### src/rtl/conv_window_scan_ctrl.sv
// Load/scan sequencer for the 3-row windowed feature memory: raster-loads the image,
// then steps the 3x3 window centre over every interior position under engine backpressure.
module conv_window_scan_ctrl #(
   parameter int DW       = 8,
   parameter int IMG_SIZE = 5,
   parameter int MEM_ADDR = 3
) (
   input  logic                clk,
   input  logic                reset,
   input  logic                start,
   input  logic                abort,
   input  logic [DW-1:0]       pix_in,
   input  logic                pix_valid,
   output logic                pix_ready,
   output logic [DW-1:0]       mem_data_in,
   output logic                mem_wr_en,
   output logic                mem_rd_en,
   output logic [MEM_ADDR-1:0] mem_in_add_row,
   output logic [MEM_ADDR-1:0] mem_in_add_col,
   output logic [MEM_ADDR-1:0] mem_a_add_row,
   output logic [MEM_ADDR-1:0] mem_a_add_col,
   output logic                win_valid,
   input  logic                win_ready,
   output logic                busy,
   output logic                done
);

   typedef enum logic [1:0] {S_IDLE, S_LOAD, S_SCAN, S_DONE} state_t;

   localparam logic [MEM_ADDR-1:0] LP_ZERO    = '0;
   localparam logic [MEM_ADDR-1:0] LP_ONE     = MEM_ADDR'(1);
   localparam logic [MEM_ADDR-1:0] LP_WR_LAST = MEM_ADDR'(IMG_SIZE - 1);
   localparam logic [MEM_ADDR-1:0] LP_RD_LAST = MEM_ADDR'(IMG_SIZE - 2);

   state_t              r_state;
   state_t              w_state_nxt;
   logic [MEM_ADDR-1:0] r_wr_row;
   logic [MEM_ADDR-1:0] r_wr_col;
   logic [MEM_ADDR-1:0] r_rd_row;
   logic [MEM_ADDR-1:0] r_rd_col;
   logic                w_pix_acc;
   logic                w_win_acc;
   logic                w_wr_last;
   logic                w_rd_last;

   // pix_ready/win_valid are already gated by abort, so an abort cycle never accepts
   assign w_pix_acc = pix_ready & pix_valid;
   assign w_win_acc = win_valid & win_ready;
   assign w_wr_last = (r_wr_row == LP_WR_LAST) && (r_wr_col == LP_WR_LAST);
   assign w_rd_last = (r_rd_row == LP_RD_LAST) && (r_rd_col == LP_RD_LAST);

   always_ff @(posedge clk or negedge reset) begin
      if (!reset) begin
         r_state <= S_IDLE;
      end else begin
         r_state <= w_state_nxt;
      end
   end

   always_comb begin
      w_state_nxt = r_state;
      if (abort) begin
         w_state_nxt = S_IDLE;
      end else begin
         case (r_state)
            S_IDLE: if (start)                  w_state_nxt = S_LOAD;
            S_LOAD: if (w_pix_acc && w_wr_last) w_state_nxt = S_SCAN;
            S_SCAN: if (w_win_acc && w_rd_last) w_state_nxt = S_DONE;
            S_DONE:                             w_state_nxt = S_IDLE;
            default:                            w_state_nxt = S_IDLE;
         endcase
      end
   end

   always_comb begin
      pix_ready      = 1'b0;
      mem_data_in    = '0;
      mem_wr_en      = 1'b0;
      mem_rd_en      = 1'b0;
      mem_in_add_row = LP_ZERO;
      mem_in_add_col = LP_ZERO;
      mem_a_add_row  = LP_ZERO;
      mem_a_add_col  = LP_ZERO;
      win_valid      = 1'b0;
      done           = 1'b0;
      busy           = (r_state != S_IDLE);
      case (r_state)
         S_LOAD: begin
            pix_ready      = !abort;
            mem_wr_en      = pix_valid && !abort;
            mem_data_in    = pix_in;
            mem_in_add_row = r_wr_row;
            mem_in_add_col = r_wr_col;
         end
         S_SCAN: begin
            mem_rd_en     = !abort;
            win_valid     = !abort;
            mem_a_add_row = r_rd_row;
            mem_a_add_col = r_rd_col;
         end
         S_DONE:  done = 1'b1;
         default: ;
      endcase
   end

   // Counters sit at zero outside their own phase, so every pass restarts cleanly
   always_ff @(posedge clk or negedge reset) begin
      if (!reset) begin
         r_wr_row <= LP_ZERO;
         r_wr_col <= LP_ZERO;
         r_rd_row <= LP_ZERO;
         r_rd_col <= LP_ZERO;
      end else begin
         if (r_state == S_LOAD) begin
            if (w_pix_acc) begin
               if (w_wr_last) begin
                  r_wr_row <= LP_ZERO;
                  r_wr_col <= LP_ZERO;
               end else if (r_wr_col == LP_WR_LAST) begin
                  r_wr_col <= LP_ZERO;
                  r_wr_row <= r_wr_row + LP_ONE;
               end else begin
                  r_wr_col <= r_wr_col + LP_ONE;
               end
            end
         end else begin
            r_wr_row <= LP_ZERO;
            r_wr_col <= LP_ZERO;
         end

         if (r_state == S_LOAD && w_pix_acc && w_wr_last) begin
            r_rd_row <= LP_ONE;
            r_rd_col <= LP_ONE;
         end else if (r_state == S_SCAN) begin
            if (w_win_acc) begin
               if (w_rd_last) begin
                  r_rd_row <= LP_ZERO;
                  r_rd_col <= LP_ZERO;
               end else if (r_rd_col == LP_RD_LAST) begin
                  r_rd_col <= LP_ONE;
                  r_rd_row <= r_rd_row + LP_ONE;
               end else begin
                  r_rd_col <= r_rd_col + LP_ONE;
               end
            end
         end else begin
            r_rd_row <= LP_ZERO;
            r_rd_col <= LP_ZERO;
         end
      end
   end

endmodule

### config.mk
export PLATFORM = asap7
export DESIGN_NAME = conv_window_scan_ctrl
export DESIGN_NICKNAME = d
export VERILOG_FILES = /design/src/rtl/conv_window_scan_ctrl.sv
export SDC_FILE = /design/constraint.sdc
export NUM_CORES = 1
export LEC_CHECK = 0
export ABC_CLOCK_PERIOD_IN_PS = 230
export BUFFER_PORTS_ARGS = -buffer_cell BUFx2_ASAP7_75t_R
export CAP_MARGIN = 20
export CELL_PAD_IN_SITES_DETAIL_PLACEMENT = 0
export CELL_PAD_IN_SITES_GLOBAL_PLACEMENT = 1
export CORE_UTILIZATION = 38
export CORNER = BC
export CTS_CLUSTER_DIAMETER = 20
export DETAILED_ROUTE_END_ITERATION = 6
export MAX_ROUTING_LAYER = M5
export PLACE_DENSITY = 0.78
export SYNTH_ARGS = -nofsm -noshare
export SYNTH_HDL_FRONTEND = slang
export SYNTH_SLANG_ARGS = --single-unit
### constraint.sdc
# times in ps, capacitances in fF
create_clock -name clk -period 230 [get_ports clk]
set_input_delay 46 -clock clk [delete_from_list [all_inputs] [get_ports clk]]
set_output_delay 46 -clock clk [all_outputs]
set_load 0.5 [all_outputs]
* After elaboration in Yosys (flattened, before gate mapping) *
Index checks and enable logic that the tools add are counted.

cells by class
  add/sub/neg operators = 4
  reductions and logical operators = 13
  $lt $le $gt $ge = 0
  bitwise gates (word level) = 2
  multiply operators = 0
  shift operators = 0
  div/mod/pow operators = 0
  mux-type cells = 32
  equality and inequality tests = 14

operator list
  operator               count
  $mux W3                22
  $add A3 B1 Y3 const B  4
  $ne A3 B3 Y1 const B   4
  $mux W2                4
  $mux W8                1
  $pmux W2 S4            1
  $logic_and A1 B1 Y1    7
  $eq A3 B2 Y1 const B   2
  $eq A3 B3 Y1 const B   2
  $eq A2 B2 Y1 const B   2
  $mux W1                4
  $ne A4 B3 Y1 const B   1
  $reduce_and A2 Y1      2
  $ne A3 B2 Y1 const B   1
  $reduce_and A3 Y1      1
  $and A1 B1 Y1          2
  $eq A2 B1 Y1 const B   1
  $logic_not A2 Y1       1
  $ne A2 B2 Y1 const B   1
  $reduce_bool A2 Y1     1
  $logic_not A1 Y1       1

word-level totals
  ROM bits = 0
  bits in latches = 0
  memory bits (writable) = 0
  output and inout bits = 26
  register bits = 14
  memories = 0

* Longest topological paths before layout *
  depth after elaboration = 7
  gate-level depth with buffers = 5
  depth with buffers taken out = 4

* Worst setup path before layout *
No wires, ideal clock.

  kind = reg2out
  from = register r_state[0]
  to = output port mem_data_in[0]
  stages on the path, launching flop included = 5
  data arrival time = 136.1 ps
  path slack = 47.9 ps
  cells stage by stage = DFFASRHQNx1 INVx1 BUFx2 BUFx2 AND3x1

on the way
  word-level cells in the longest chain between the ends = 2

ends and longest elaborated chain
  element                 RTL line  RTL
  from (decl)             35        state_t r_state;
  from (signal assigned)  56        r_state <= w_state_nxt;
  $eq A2 B1 Y1            87        case (r_state)
  $mux W8                 87
  to (decl)               15        output logic [DW-1:0] mem_data_in,

No other way between the ends.

* Worst setup path in the final report *
  from = register r_state[1]
  to = output port mem_wr_en

on the way
  word-level cells in the longest chain between the ends = 2

ends and longest elaborated chain
  element       RTL line  RTL
  $eq A2 B1 Y1  87
  $mux W1       87
  to (decl)     16        output logic mem_wr_en,

No other way between the ends.

==> summary.txt <==
Pwr
  • Total power: 0.000238 W
  • Sw power: 0.0000960 W
  • Maximum VDD drop: 3.54 mV
  • Flop pwr share: 28.0%
  • Switching Fraction: 40.3%
  • Leakage power total: 10.4 nW
  • Logic pwr share: 42.6%
  • Fraction of power consumed by the clock network: 29.4%
  • Cell Pwr Density: 11900 mW/mm2
  • Internal power: 0.000142 W

Synthesis
  • Top-area cell type share of the netlist area: 35.0%
  • Post-Syn Instances: 125
  • Synthesized area: 15.2 um2
  • Count leader, synth: AND3x1
  • Distinct cells, synth: 25
  • Seq cells post-synth: 14
  • Post-synthesis share of cell area spent on xor and xnor gates: 1.06%
  • Post-synthesis compound-gate area fraction: 18.4%
  • Syn_area_per_cell: 0.121 um2
  • Synth area leaders: DFFASRHQNx1, AND3x1, AND2x2
  • Post-synth top cells: AND3x1, INVx1, DFFASRHQNx1
  • Predominant post-synthesis flop cell: DFFASRHQNx1
  • Largest family of logic cells by synthesized area: simple AND/OR/NAND/NOR gates
  • Post-synth ARST share: 100%
  • Simple-gate portion of the synthesized area: 36.4%
  • Synthesis warning total: 1
  • Register area share after synthesis: 35.0%
  • Leading area contributor after synthesis: DFFASRHQNx1
  • Adder-Cell Fraction of Synth Area: 0%

Critical path
  • CP Capture Type: output port
  • Critical Path Max Stage Delay: 48 ps
  • Crit path max-delay cell type: DFFASRHQNx1
  • Worst path required time: 184 ps
  • Crit path max fanout: 24
  • Cell Chain, Critical Path: BUFx3 -> AND4x1 -> BUFx2
  • Crit path launch type: flop
  • CP Class: reg -> out
  • Worst path arrival time: 176 ps

Routing
  • DRT iter0 DRCs: 44
  • Routed wire per std cell: 1.60 um
  • Final wirelength: 355 um
  • Drt drc: 0
  • 1st-pass router iterations: 2
  • Via Count: 1357
  • Vias/cell: 6.11
  • DRT antenna net count: 0

Placement
  • Final HPWL DP: 282 um
  • Port Buffer Count: 39
  • GP Congestion: 0.603
  • Pre-CTS setup slack: 36.5 ps

Layout
  • Fillers: 209
  • Post-layout util: 51.5%
  • Fraction of layout cells with a size suffix above 1: 38.1%
  • N_diodes: 0
  • Layout area overhead: 31.9%
  • Nets: 191

Clock tree
  • Max clock buf depth: 2
  • CTS root buffer: BUFx2
  • Hold Buf Count CTS: 0
  • Setup bufs post-CTS: 0
  • Worst-Skew Late Latency: 32 ps
  • CTS buffer count: 3
  • # clock sinks: 14
  • CTS tree: built
  • Clock slew at the register clock pins of the worst setup and hold paths: 20 ps
  • H-tree depth: 1

Die
  • Core area: 38.9 um2
  • # IOs: 40
  • Starting density of the core: 39.0%
  • Row count: 23
  • Chip height: 8.32 um
  • Die area: 69.2 um2
  • Die Span X: 8.32 um

Timing
  • Fin crit share: 96.5%
  • Setup TNS: 0 ps
  • Final setup fails: 0
  • Fmax: 4500 MHz
  • Worst slew pin tran: 45.8 ps
  • Clock Skew: 2.17 ps
  • Worst setup margin: 7.97 ps
  • Post-layout minimum cycle time: 222 ps
  • Final number of max-transition violations: 0
  • Final Hold Vio Count: 0
  • Headroom to the max-slew limit: 85.7%
  • RSZ-0062 raised after global routing: false

Global routing
  • Largest net degree at the start of global routing: 25
  • Number of global-route vias before repair: 1222
  • Overflow after GRT: 0
  • Total track usage: 8.54%
  • First-pass GRT wire length: 568 um

Job
  • Max Cap Violations: 0

Outcome
  • Status: complete, no violations

Hold path
  • Worst hold path class: in -> async
==> state kept, by name, indices dropped and copies added (netlist names) <==
signal	flops
r_state	2
r_wr_col	3
r_rd_col	3
r_rd_row	3
r_wr_row	3
==> cell type report <==
class	count	area [um2]	area share, %
clock buffer	4	0.394	1.97
inverter	17	0.773	3.86
multi-input combinational	85	8.49	42.4
sequential	14	5.31	26.5
tap	46	1.34	6.70
tie	14	0.612	3.06
timing repair buffer	42	3.11	15.5
==> power by group through the flow <==
stage          registers, W  clock network [W]   logic, W
3_3_place_gp      0.0000682                  0   0.000102
4_1_cts           0.0000664          0.0000706   0.000102
5_1_grt           0.0000673          0.0000724   0.000107
3_5_place_dp      0.0000682                  0   0.000102
6_report          0.0000668          0.0000700   0.000102
2_1_floorplan     0.0000707                  0  0.0000713
==> placed cells by master, fill, tap and decap left out, drive strengths merged, types with 4 or more instances in the layout <==
cell and instances:
TIEHI 14, AND2 8, INV 17, AND3 26, NOR2 5, BUF 46
AO21 7, OR3 4, OA21 4, OR5 5, DFFASRHQN 14, NAND2 5
==> cell families (layout without fill, tap and decap cells) <==
family,after synthesis,in the layout
xor+xnor,1,1
buf+inv,25,63
other cells,1,14
simple gates,60,60
compound gates,24,24
flops,14,14
==> through the flow <==
stage,cell area (um2),instances,hold WS [ps]
2_1_floorplan,15.7,138,29.1
3_3_place_gp,19.6,218,51.0
3_5_place_dp,19.6,218,51.2
4_1_cts,20.0,222,16.2
5_1_grt,20.0,222,16.0
6_report,20.0,222,15.8
==> routing by layer <==
metal  vias up  wire [um]  GRT usage [%]
M7           -          0              -
M6           0          0              -
M5           0         18           2.56
M4          20         38           2.32
M3          90        157           11.7
M2         716        140           15.6
M1         531          -              -
==> repair_timing <==
item	CTS	global route
resized for setup	0	1
endpoints found under the setup margin	0	1
endpoints found under the hold margin	0	0
==> worst max-delay path: cells and delay by family (launching register included) <==
| family | cells | cell delay [ps] |
|---|---|---|
| buffers and inverters | 2 | 50 |
| flip-flops | 1 | 48 |
| AND/OR/NAND/NOR | 1 | 42 |
==> worst paths after layout <==
check	slack [ps]	to	cells after the start	startpoint
setup / recovery	8	mem_wr_en	3	r_state[1]$_DFFE_PN0P_
hold / removal	16	r_wr_row[1]$_DFFE_PN0P_	1	reset
setup reg to reg	32	r_state[0]$_DFFE_PN0P_	4	r_state[0]$_DFFE_PN0P_
hold reg to reg	58	r_wr_col[2]$_DFFE_PN0P_	2	r_wr_col[2]$_DFFE_PN0P_
max in group asynchronous	204	r_rd_col[2]$_DFFE_PN0P_	1	reset
min in group clk	24	r_state[1]$_DFFE_PN0P_	2	abort
Power figures use the tool's default switching activity.
